## config.mk

```make
export PLATFORM = asap7
export DESIGN_NAME = multicycle_control_fsm
export DESIGN_NICKNAME = d
export VERILOG_FILES = /design/src/rtl/multicycle_control_fsm.sv
export SDC_FILE = /design/constraint.sdc
export NUM_CORES = 1
export LEC_CHECK = 0
export BUFFER_PORTS_ARGS = -buffer_cell BUFx2_ASAP7_75t_R
export CAP_MARGIN = 20
export CELL_PAD_IN_SITES_DETAIL_PLACEMENT = 0
export CELL_PAD_IN_SITES_GLOBAL_PLACEMENT = 1
export CORE_MARGIN = 1
export CORE_UTILIZATION = 43
export CORNER = WC
export CTS_CLUSTER_DIAMETER = 20
export DETAILED_ROUTE_END_ITERATION = 8
export PLACE_DENSITY_LB_ADDON = 0.1
export SYNTH_ARGS = -nofsm -noshare
export SYNTH_HDL_FRONTEND = slang
export SYNTH_SLANG_ARGS = --single-unit
```

## constraint.sdc

```tcl
# times in ps, capacitances in fF
create_clock -name clk -period 551 [get_ports clk]
set_input_delay 82.65 -clock clk [delete_from_list [all_inputs] [get_ports clk]]
set_output_delay 82.65 -clock clk [all_outputs]
set_load 3 [all_outputs]
```

## src/rtl/multicycle_control_fsm.sv

```systemverilog
// Main control FSM of the multi-cycle RV32 core (LW, SW, R-type, BEQ), plus retired-instruction counter.
// Latency with memory always ready: LW 5 cycles, SW 4, R-type 4, BEQ 3; outputs decode the current state.
// Backpressure: FETCH, MEM_RD and MEM_WR hold their memory request stable until mem_ready, with no timeout.
module multicycle_control_fsm #(
   parameter int CNT_W = 32
) (
   input  logic             clk,
   input  logic             rst_n,
   input  logic [6:0]       opcode,
   input  logic             zero,
   input  logic             mem_ready,
   output logic             pc_write,
   output logic             pc_src,
   output logic             ir_write,
   output logic             mem_read,
   output logic             mem_write,
   output logic             iord,
   output logic             reg_write,
   output logic             mem_to_reg,
   output logic             alu_src_a,
   output logic [1:0]       alu_src_b,
   output logic [1:0]       aluop,
   output logic             halted,
   output logic [3:0]       state,
   output logic [CNT_W-1:0] retired
);

   localparam logic [6:0] OP_LW     = 7'b0000011;
   localparam logic [6:0] OP_SW     = 7'b0100011;
   localparam logic [6:0] OP_RTYPE  = 7'b0110011;
   localparam logic [6:0] OP_BRANCH = 7'b1100011;

   typedef enum logic [3:0] {
      S_FETCH    = 4'd0,
      S_DECODE   = 4'd1,
      S_MEM_ADDR = 4'd2,
      S_MEM_RD   = 4'd3,
      S_MEM_WB   = 4'd4,
      S_MEM_WR   = 4'd5,
      S_EXEC_R   = 4'd6,
      S_R_WB     = 4'd7,
      S_BRANCH   = 4'd8,
      S_HALT     = 4'd9
   } state_t;

   state_t state_q;

   assign state = state_q;

   // State sequencing and retire counting; a retiring transition bumps the counter in the same edge.
   always_ff @(posedge clk) begin
      if (!rst_n) begin
         state_q <= S_FETCH;
         retired <= '0;
      end else begin
         case (state_q)
            S_FETCH: begin
               if (mem_ready) state_q <= S_DECODE;
            end
            S_DECODE: begin
               case (opcode)
                  OP_LW, OP_SW: state_q <= S_MEM_ADDR;
                  OP_RTYPE:     state_q <= S_EXEC_R;
                  OP_BRANCH:    state_q <= S_BRANCH;
                  default:      state_q <= S_HALT;
               endcase
            end
            S_MEM_ADDR: begin
               // Opcode is re-examined here; anything that is no longer a load/store stops the core.
               if (opcode == OP_LW)      state_q <= S_MEM_RD;
               else if (opcode == OP_SW) state_q <= S_MEM_WR;
               else                      state_q <= S_HALT;
            end
            S_MEM_RD: begin
               if (mem_ready) state_q <= S_MEM_WB;
            end
            S_MEM_WB: begin
               state_q <= S_FETCH;
               retired <= retired + CNT_W'(1);
            end
            S_MEM_WR: begin
               if (mem_ready) begin
                  state_q <= S_FETCH;
                  retired <= retired + CNT_W'(1);
               end
            end
            S_EXEC_R: begin
               state_q <= S_R_WB;
            end
            S_R_WB: begin
               state_q <= S_FETCH;
               retired <= retired + CNT_W'(1);
            end
            S_BRANCH: begin
               state_q <= S_FETCH;
               retired <= retired + CNT_W'(1);
            end
            S_HALT: begin
               state_q <= S_HALT;
            end
            default: begin
               // Unused encodings recover to FETCH without retiring anything.
               state_q <= S_FETCH;
            end
         endcase
      end
   end

   // Moore decode of the datapath controls; only FETCH and BRANCH look at mem_ready/zero.
   always_comb begin
      pc_write   = 1'b0;
      pc_src     = 1'b0;
      ir_write   = 1'b0;
      mem_read   = 1'b0;
      mem_write  = 1'b0;
      iord       = 1'b0;
      reg_write  = 1'b0;
      mem_to_reg = 1'b0;
      alu_src_a  = 1'b0;
      alu_src_b  = 2'b00;
      aluop      = 2'b00;
      halted     = 1'b0;
      case (state_q)
         S_FETCH: begin
            mem_read  = 1'b1;
            alu_src_b = 2'b01;
            ir_write  = mem_ready;
            pc_write  = mem_ready;
         end
         S_MEM_ADDR: begin
            alu_src_a = 1'b1;
            alu_src_b = 2'b10;
         end
         S_MEM_RD: begin
            mem_read = 1'b1;
            iord     = 1'b1;
         end
         S_MEM_WB: begin
            reg_write  = 1'b1;
            mem_to_reg = 1'b1;
         end
         S_MEM_WR: begin
            mem_write = 1'b1;
            iord      = 1'b1;
         end
         S_EXEC_R: begin
            alu_src_a = 1'b1;
            aluop     = 2'b10;
         end
         S_R_WB: begin
            reg_write = 1'b1;
         end
         S_BRANCH: begin
            alu_src_a = 1'b1;
            aluop     = 2'b01;
            pc_src    = 1'b1;
            pc_write  = zero;
         end
         S_HALT: begin
            halted = 1'b1;
         end
         default: begin
         end
      endcase
   end

endmodule

```

==> results of run 1 <==
## per-layer routing
layer / GRT usage (%) / vias up / routed length (um)
M1: - / 1209 / -
M2: 17.3 / 1584 / 322
M3: 15.9 / 177 / 393
M4: 3.24 / 47 / 77
M5: 2.33 / 0 / 31
M6: 0 / 0 / 0
M7: 0 / - / 0
## metrics by stage
stage	cell area (um2)	hold WS [ps]	power, W	instances
after floorplan	37.6	80.1	0.000169	318
after global placement	42.2	84.4	0.000180	426
after detailed placement	42.2	84.9	0.000180	426
after CTS	42.8	80.3	0.000211	433
after global routing	42.8	80.2	0.000218	433
final	42.8	82.8	0.000209	433
## power breakdown
part            total, W  leakage [nW]  switching [W]  internal (W)
clock network  0.0000329          8.49      0.0000205     0.0000124
registers      0.0000710          91.2     0.00000403     0.0000668
logic           0.000105           447      0.0000622     0.0000429
total           0.000209           547      0.0000867      0.000122
## final timing paths
path | depth (start not counted) | endpoint
max | 5 | pc_write
min | 4 | state[1]$_SDFFE_PN0P_
max reg2reg | 5 | retired[31]$_SDFFE_PN0P_
min reg2reg | 1 | retired[6]$_SDFFE_PN0P_
## final cells by class
cell class | count | share of cell area [%]
inverter | 47 | 4.84
tap | 68 | 4.63
sequential | 36 | 24.5
timing repair buffer | 71 | 12.2
clock buffer | 7 | 1.40
multi-input combinational | 204 | 52.4
## worst min-delay path, delay by kind of cell
kind / cells / cell delay [ps]
AND/OR/NAND/NOR: 1 / 23
AO/OA/AOI/OAI: 2 / 59
buffers and inverters: 1 / 21
## cell families after synthesis
family | synth area share [%]
adder cells (fa/ha/maj) | 0.349
AND/OR/NAND/NOR | 36.1
flip-flops | 27.9
AO/OA/AOI/OAI | 21.9
XOR/XNOR | 1.28
buffers and inverters | 12.5
## synth_stat cells (3+ instances only)
cell type / count
AOI21x1: 4
AND4x1: 10
OAI21x1: 4
AND2x2: 15
INVx1: 46
OA21x2: 15
OR3x1: 25
OR2x2: 7
AND5x1: 13
OR4x1: 10
NOR2x1: 15
OR5x2: 3
AO31x2: 3
NOR3x1: 7
OR5x1: 4
DFFHQNx1: 36
AND3x1: 15
NAND2x1: 9
AO21x1: 14
BUFx2: 25
OA211x2: 9
OA31x2: 10
## registers in the layout, summed over array words and instances (netlist names)
| name | count |
|---|---|
| retired | 32 |
| state | 4 |
## placed cells by master (no fill, tap or decap), types with 4 or more instances in the layout
cell type  netlist  routed
OR3x1           25      25
AND3x1          15      15
AND4x1          10      10
AND5x1          13      13
AOI21x1          4       4
INVx1           46      46
OR5x1            4       4
OAI21x1          4       4
NAND2x1          9       9
OA211x2          9       9
BUFx2           25      74
OR2x2            7       7
NOR3x1           7       7
OR4x1           10      10
DFFHQNx1        36      36
AO21x1          14      14
OA31x2          10      10
AND2x2          15      15
NOR2x1          15      15
OA21x2          15      15
==> flow_metrics.py, run 1 <==
metrics = {
    "run_status": {
        "outcome": "finished clean",
    },
    "layout": {
        "multi_input_comb_area_um2": 22.4,
        "fin_nets": 376,
        "final_core_util_pct": 50.2,
        "drive_above_1_share_pct": 40.5,
        "seqCellArea_um2": 10.5,
        "n_fill_cell": 487,
        "antenna_cells": 0,
        "area_growth_pct": 13.8,
    },
    "cts": {
        "post-cts-setup-buffers": 0,
        "cts_htree_levels": 2,
        "cts_max_path_buffers": 2,
        "cts.clk_slew.worst_paths_ps": 47,
        "ctsResizeCount": 0,
        "hold_buffers": 0,
        "cts_sinks": 36,
        "cts_tree": "done",
        "numCtsBuffers": 5,
        "worstSkewPairLatency_ps": 80,
        "ctsRootBufferMaster": "BUFx2",
    },
    "drt": {
        "detail-route-antenna-nets": 0,
        "drt_pre_antenna_iters": 4,
        "routedWlPerCell_um": 1.91,
        "route.detailed.drc": 0,
        "wl_um": 825,
        "dr_total_vias": 3017,
        "drt_iter0_drc": 86,
        "viasPerCell": 6.97,
    },
    "sta": {
        "final.setup.worst_slack_ps": 42.6,
        "finClkSkew_ps": 8.03,
        "slew_viol_final": 0,
        "tns_ps": 0,
        "worst_pin_slew_ps": 251,
        "slew_headroom_pct": 21.7,
        "finalHoldViolations": 0,
        "max_freq_mhz": 1970,
        "final.min_clock_period_ps": 508,
        "rsz0062_at_grt": "false",
        "setup_viol": 0,
        "period_share_pct": 92.3,
    },
    "die": {
        "die_area_um2": 129,
        "rows": 34,
        "ios": 61,
        "core_area_um2": 85.3,
        "start_util_pct": 44.1,
        "dieHeight_um": 11.3,
        "die_w_um": 11.3,
    },
    "run": {
        "maxCapViolCount": 0,
    },
    "logic_synthesis": {
        "syn_area_um2": 37.6,
        "yosysUniqueCellTypes": 37,
        "syn_area_per_cell_um2": 0.118,
        "synthesis.nets": 329,
        "ys_ff_latch": 36,
        "synth_warnings": 1,
        "synth_cells": 318,
        "yosys.area.top_type_share_pct": 27.9,
        "yosysSeqAreaShare_pct": 27.9,
        "yosys_most_used_dff": "DFFHQNx1",
        "synth_area_leaders": "DFFHQNx1 28%, OA31x2 5.8%, OR3x1 5.8%, INVx1 5.4%, BUFx2 4.8%",
        "synth-async-reset-ratio_pct": 0,
        "yosys.area.top_type": "DFFHQNx1",
    },
    "critical_path": {
        "cp_cell_sequence": "BUFx2 -> INVx1 -> AND3x1 -> AO21x1 -> BUFx2",
        "ff2ff_setup_slack_ps": 66,
        "timing.critical_path.mode_cell": "BUFx2",
        "cp_max_fo": 8,
        "reg2reg_from": "retired[13]$_SDFFE_PN0P_",
        "required_ps": 468,
        "crit_start": "state[3]$_SDFFE_PN0P_",
        "crit_path_start_kind": "flop",
        "worst_ep_arrival_time_ps": 426,
        "slowest_stage": "DFFHQNx1",
        "end_kind": "output pin",
        "worstSetupPathType": "flop to output pin",
        "cpLargestDelayFamily": "buffers and inverters",
        "crit_buf_inv": 3,
        "max_stage_delay_ps": 123,
    },
    "power": {
        "leakagePower_nw": 547,
        "powerDensity_nw_per_um2": 4890,
        "ir_drop_mv": 1.58,
    },
    "placed_design": {
        "portBuffers": 60,
        "pre_cts_ws_ps": 72.7,
        "dpl.hpwl_um": 596,
        "gp_congestion": 0.540,
    },
    "global_route": {
        "grt_pass1_wl_um": 1320,
        "grt_usage_pct": 7.96,
        "grt_pass1_vias": 2869,
        "grt_max_degree": 46,
        "grt-ovfl-total": 0,
    },
    "hold_path": {
        "hold_class": "input port to flop",
        "hold_path_startpoint": "opcode[5]",
    },
}
Power figures use the tool's default switching activity.
==> run 2, diff against run 1 <==
- CTS_CLUSTER_DIAMETER: 20 -> unset
- REMOVE_ABC_BUFFERS: unset -> 1
==> run 2 against run 1 <==
Utilization grew 0.24 points. Clock skew grew 2.5 ps. Critical path depth is the same. Non-clock buffer count grew 2. Design area grew 0.48%. Critical path type unchanged. Highest routed layer unchanged.
==> flow_metrics.py, run 2 (synthesis gave the netlist of run 1 again) <==
metrics = {
    "critical_path": {
        "r2r_cells": 5,
        "crit_buf_inv": 3,
        "required_ps": 468,
        "cp_cell_sequence": "BUFx2 -> INVx1 -> AND3x1 -> AO21x1 -> BUFx2",
        "end_kind": "output pin",
        "timing.critical_path.mode_cell": "BUFx2",
        "slowest_stage": "DFFHQNx1",
        "worst_ep_arrival_time_ps": 427,
        "cp_max_fo": 8,
        "cpLargestDelayFamily": "buffers and inverters",
        "crit_path_start_kind": "flop",
        "worstSetupPathType": "flop to output pin",
        "max_stage_delay_ps": 125,
        "crit_cells": 5,
    },
    "drt": {
        "drt_pre_antenna_iters": 3,
        "drt_iter0_drc": 44,
        "wl_um": 801,
        "dr_total_vias": 2952,
        "m3_length_um": 396,
        "wl_m4_um": 74,
        "detail-route-antenna-nets": 0,
        "route.detailed.drc": 0,
        "wl_m2_um": 295,
        "routedWlPerCell_um": 1.84,
        "viasPerCell": 6.77,
    },
    "power": {
        "pwr-share-seq_pct": 34.3,
        "leakagePower_nw": 551,
        "p_switching_w": 0.0000879,
        "powerDensity_nw_per_um2": 4890,
        "switching_share_pct": 41.8,
        "power_frac_comb_pct": 49.4,
        "power.total_w": 0.000210,
        "ir_drop_mv": 1.76,
        "p_int_w": 0.000122,
        "clkPwrFrac_pct": 16.3,
    },
    "global_route": {
        "grt_pass1_vias": 2899,
        "grt_max_degree": 36,
        "grt_usage_pct": 7.85,
        "grt_pass1_wl_um": 1300,
        "grt-ovfl-total": 0,
    },
    "sta": {
        "final.min_clock_period_ps": 510,
        "slew_headroom_pct": 37.9,
        "finClkSkew_ps": 10.5,
        "finalHoldViolations": 0,
        "slew_viol_final": 0,
        "worst_pin_slew_ps": 199,
        "period_share_pct": 92.5,
        "rsz0062_at_grt": "false",
        "setup_viol": 0,
        "final.setup.worst_slack_ps": 41.4,
        "max_freq_mhz": 1960,
        "holdWs_ps": 82.1,
    },
    "layout": {
        "final_common_cell": "BUFx2",
        "final_cell_mix": "75 x BUFx2, 46 x INVx1, 36 x DFFHQNx1",
        "area_growth_pct": 14.4,
        "largest_register_ff_count": 32,
        "fin_nets": 378,
        "seqCellArea_um2": 10.5,
        "top_register": "retired",
        "multi_input_comb_area_um2": 22.4,
        "n_fill_cell": 496,
        "stdcell_area_um2": 43.0,
        "drive_above_1_share_pct": 41.0,
        "antenna_cells": 0,
    },
    "run_status": {
        "outcome": "finished clean",
    },
    "placed_design": {
        "pre_cts_ws_ps": 74.7,
        "dpl.hpwl_um": 598,
        "portBuffers": 60,
        "gp_congestion": 0.564,
        "placed_cell_area_um2": 42.3,
    },
    "cts": {
        "hold_buffers": 0,
        "cts_sinks": 36,
        "cts_htree_levels": 2,
        "cts.clk_slew.worst_paths_ps": 57,
        "numCtsBuffers": 5,
        "cts_max_path_buffers": 2,
        "ctsResizeCount": 0,
        "cts_tree": "done",
        "post-cts-setup-buffers": 0,
        "ctsRootBufferMaster": "BUFx2",
        "worstSkewPairLatency_ps": 81,
    },
    "run": {
        "maxCapViolCount": 0,
    },
    "die": {
        "ios": 61,
        "dieHeight_um": 11.3,
        "rows": 34,
        "die_w_um": 11.3,
        "core_area_um2": 85.3,
        "die_area_um2": 129,
        "start_util_pct": 44.1,
    },
    "hold_path": {
        "hold_class": "input port to flop",
        "hold-path-cell-count": 2,
    },
}
==> run 2: through the flow <==
| step | setup TNS (ps) | std cells | utilization (%) |
|---|---|---|---|
| floorplan | -296 | 287 | - |
| global placement | 0 | 428 | 49.6 |
| detailed placement | 0 | 428 | 49.6 |
| CTS | 0 | 436 | 50.4 |
| global route | 0 | 436 | 50.4 |
| finish | 0 | 436 | 50.4 |
==> run 2: final timing paths <==
path         slack, ps                      from                  endpoint
min reg2reg         88   retired[6]$_SDFFE_PN0P_   retired[6]$_SDFFE_PN0P_
min                 82                     rst_n   retired[3]$_SDFFE_PN0P_
max reg2reg         69  retired[23]$_SDFFE_PN0P_  retired[31]$_SDFFE_PN0P_
max                 41     state[3]$_SDFFE_PN0P_                  pc_write
==> run 2: power by group through the flow <==
stage	Clock, W	Sequential (W)	Combinational, W
floorplan	0	0.0000769	0.0000734
global placement	0	0.0000747	0.000105
detailed placement	0	0.0000748	0.000105
CTS	0.0000347	0.0000720	0.000105
global route	0.0000371	0.0000724	0.000110
finish	0.0000343	0.0000720	0.000104
==> run 2: layer usage <==
layer  global-route usage, %  share of wire [%]  up-vias
M1                         -                  -     1214
M2                      15.9                 37     1536
M3                      16.3                 49      161
M4                      3.21                9.2       41
M5                      2.76                4.4        0
M6                         0                  0        0
M7                         0                  0        -
==> run 2: layout make-up <==
| type | instances | area share, % |
|---|---|---|
| Inverter | 47 | 4.82 |
| Timing Repair Buffer | 73 | 12.5 |
| Sequential cell | 36 | 24.4 |
| Clock buffer | 7 | 1.39 |
| Clock inverter | 1 | 0.170 |
| Multi-Input combinational cell | 204 | 52.1 |
| Tap cell | 68 | 4.61 |
==> run 3, diff against run 2 <==
- CORE_UTILIZATION: 43 -> 44
- CTS_BUF_LIST: unset -> BUFx2_ASAP7_75t_R
==> run 3 against run 2 <==
Clock skew decreased by 1.5 ps. Wire length increased by 3.9%. Combinational power increased by 5%. Maximum frequency decreased by 3.4%. Critical path depth unchanged. Clock power decreased by 8.2%. Via count increased by 2.1%. Utilization increased by 2.2 points. Non-clock buffer count increased by 2. Register-to-register slack got worse by 9 ps. Count of clock-buffer cells in the layout decreased by 2. Critical path type unchanged.
==> flow_metrics.py, run 3 (synthesis gave the netlist of run 1 again) <==
metrics = {
    "run_status": {
        "outcome": "finished clean",
    },
    "drt": {
        "detail-route-antenna-nets": 0,
        "drt_pre_antenna_iters": 2,
        "wl_um": 832,
        "dr_total_vias": 3015,
        "viasPerCell": 6.92,
        "routedWlPerCell_um": 1.91,
        "route.detailed.drc": 0,
        "drt_iter0_drc": 83,
    },
    "cts": {
        "hold_buffers": 0,
        "cts_sinks": 36,
        "cts_max_path_buffers": 2,
        "worstSkewPairLatency_ps": 81,
        "cts.clk_slew.worst_paths_ps": 57,
        "post-cts-setup-buffers": 0,
        "ctsRootBufferMaster": "BUFx2",
        "cts_htree_levels": 2,
        "ctsResizeCount": 0,
        "cts_tree": "done",
        "numCtsBuffers": 5,
    },
    "power": {
        "ir_drop_mv": 1.38,
        "powerDensity_nw_per_um2": 4930,
        "power.total_w": 0.000212,
        "leakagePower_nw": 553,
    },
    "sta": {
        "slew_viol_final": 0,
        "slew_headroom_pct": 22.3,
        "finalHoldViolations": 0,
        "worst_pin_slew_ps": 249,
        "finClkSkew_ps": 9.04,
        "final.setup.worst_slack_ps": 23.4,
        "rsz0062_at_grt": "false",
        "holdWs_ps": 75.9,
        "setup_viol": 0,
        "period_share_pct": 95.8,
        "final.min_clock_period_ps": 528,
        "max_freq_mhz": 1900,
    },
    "critical_path": {
        "worst_ep_arrival_time_ps": 445,
        "crit_end": "mem_read",
        "ff2ff_setup_slack_ps": 60,
        "cp_max_fo": 8,
        "crit_buf_inv": 3,
        "required_ps": 468,
        "max_stage_delay_ps": 130,
        "crit_path_start_kind": "flop",
        "worstSetupPathType": "flop to output pin",
        "cp_cell_sequence": "INVx1 -> BUFx2 -> NAND2x1 -> AND4x1 -> BUFx2",
        "end_kind": "output pin",
        "cpLargestDelayFamily": "buffers and inverters",
        "slowest_stage": "DFFHQNx1",
        "timing.critical_path.mode_cell": "BUFx2",
        "r2r_cells": 5,
        "reg2reg_from": "retired[23]$_SDFFE_PN0P_",
        "crit_cells": 5,
        "crit_start": "state[0]$_SDFFE_PN0P_",
        "r2r-end": "retired[31]$_SDFFE_PN0P_",
    },
    "die": {
        "die_w_um": 11.2,
        "dieHeight_um": 11.2,
        "core_area_um2": 81.8,
        "ios": 61,
        "start_util_pct": 46.0,
        "die_area_um2": 126,
        "rows": 33,
    },
    "global_route": {
        "grt_pass1_vias": 2782,
        "grt_usage_pct": 8.02,
        "grt_max_degree": 46,
        "grt-ovfl-total": 0,
        "grt_pass1_wl_um": 1320,
    },
    "placed_design": {
        "pre_cts_ws_ps": 71.0,
        "dpl.hpwl_um": 619,
        "gp_congestion": 0.556,
        "portBuffers": 60,
    },
    "layout": {
        "final_cell_mix": "79 x BUFx2, 46 x INVx1, 36 x DFFHQNx1",
        "final_common_cell": "BUFx2",
        "fin_nets": 380,
        "antenna_cells": 0,
        "largest_register_ff_count": 32,
        "area_growth_pct": 14.5,
        "drive_above_1_share_pct": 41.4,
        "top_register": "retired",
    },
    "hold_path": {
        "hold_path_startpoint": "opcode[5]",
        "hold_class": "input port to flop",
    },
    "run": {
        "maxCapViolCount": 0,
    },
}
==> run 3: per-stage QoR <==
stage | instances | TNS (ps) | util, % | area (um2)
3_5_place_dp | 428 | 0 | 51.9 | 42.4
3_3_place_gp | 428 | 0 | 51.9 | 42.4
2_1_floorplan | 287 | -296 | - | 35.0
5_1_grt | 436 | 0 | 52.6 | 43.0
4_1_cts | 436 | 0 | 52.6 | 43.0
6_report | 436 | 0 | 52.6 | 43.0
==> run 3: cell type report <==
| type | instances | area [um2] |
|---|---|---|
| Fill cell | 501 | 38.8 |
| Multi-Input combinational cell | 204 | 22.4 |
| Sequential cell | 36 | 10.5 |
| Timing Repair Buffer | 75 | 5.54 |
| Inverter | 47 | 2.07 |
| Tap cell | 66 | 1.92 |
| Clock buffer | 5 | 0.365 |
| Clock inverter | 3 | 0.219 |
==> run 3: where the power goes <==
part	switching [W]	leakage [nW]	internal [W]
Combinational	0.0000639	454	0.0000444
Sequential	0.00000491	91.2	0.0000669
Clock	0.0000222	7.90	0.00000922
==> run 3: worst min path at each step <==
stage,end,depth (start not counted)
after floorplan,retired[6]$_SDFFE_PN0P_,1
after global placement,retired[6]$_SDFFE_PN0P_,1
after detailed placement,retired[6]$_SDFFE_PN0P_,1
after CTS,state[1]$_SDFFE_PN0P_,4
after global routing,state[1]$_SDFFE_PN0P_,4
final,state[1]$_SDFFE_PN0P_,4
==> run 3: tightest hold or removal path, delay by kind of cell <==
| kind | cells | cell delay, ps |
|---|---|---|
| simple gates | 1 | 23 |
| buf+inv | 1 | 20 |
| compound gates | 2 | 59 |
==> run 3: metal layers <==
layer / GRT usage, % / up-vias / wire length, um
M7: 0 / - / 0
M6: 0 / 0 / 0
M5: 2.08 / 0 / 29
M4: 2.84 / 39 / 69
M3: 16.1 / 166 / 396
M2: 17.9 / 1592 / 336
M1: - / 1218 / -
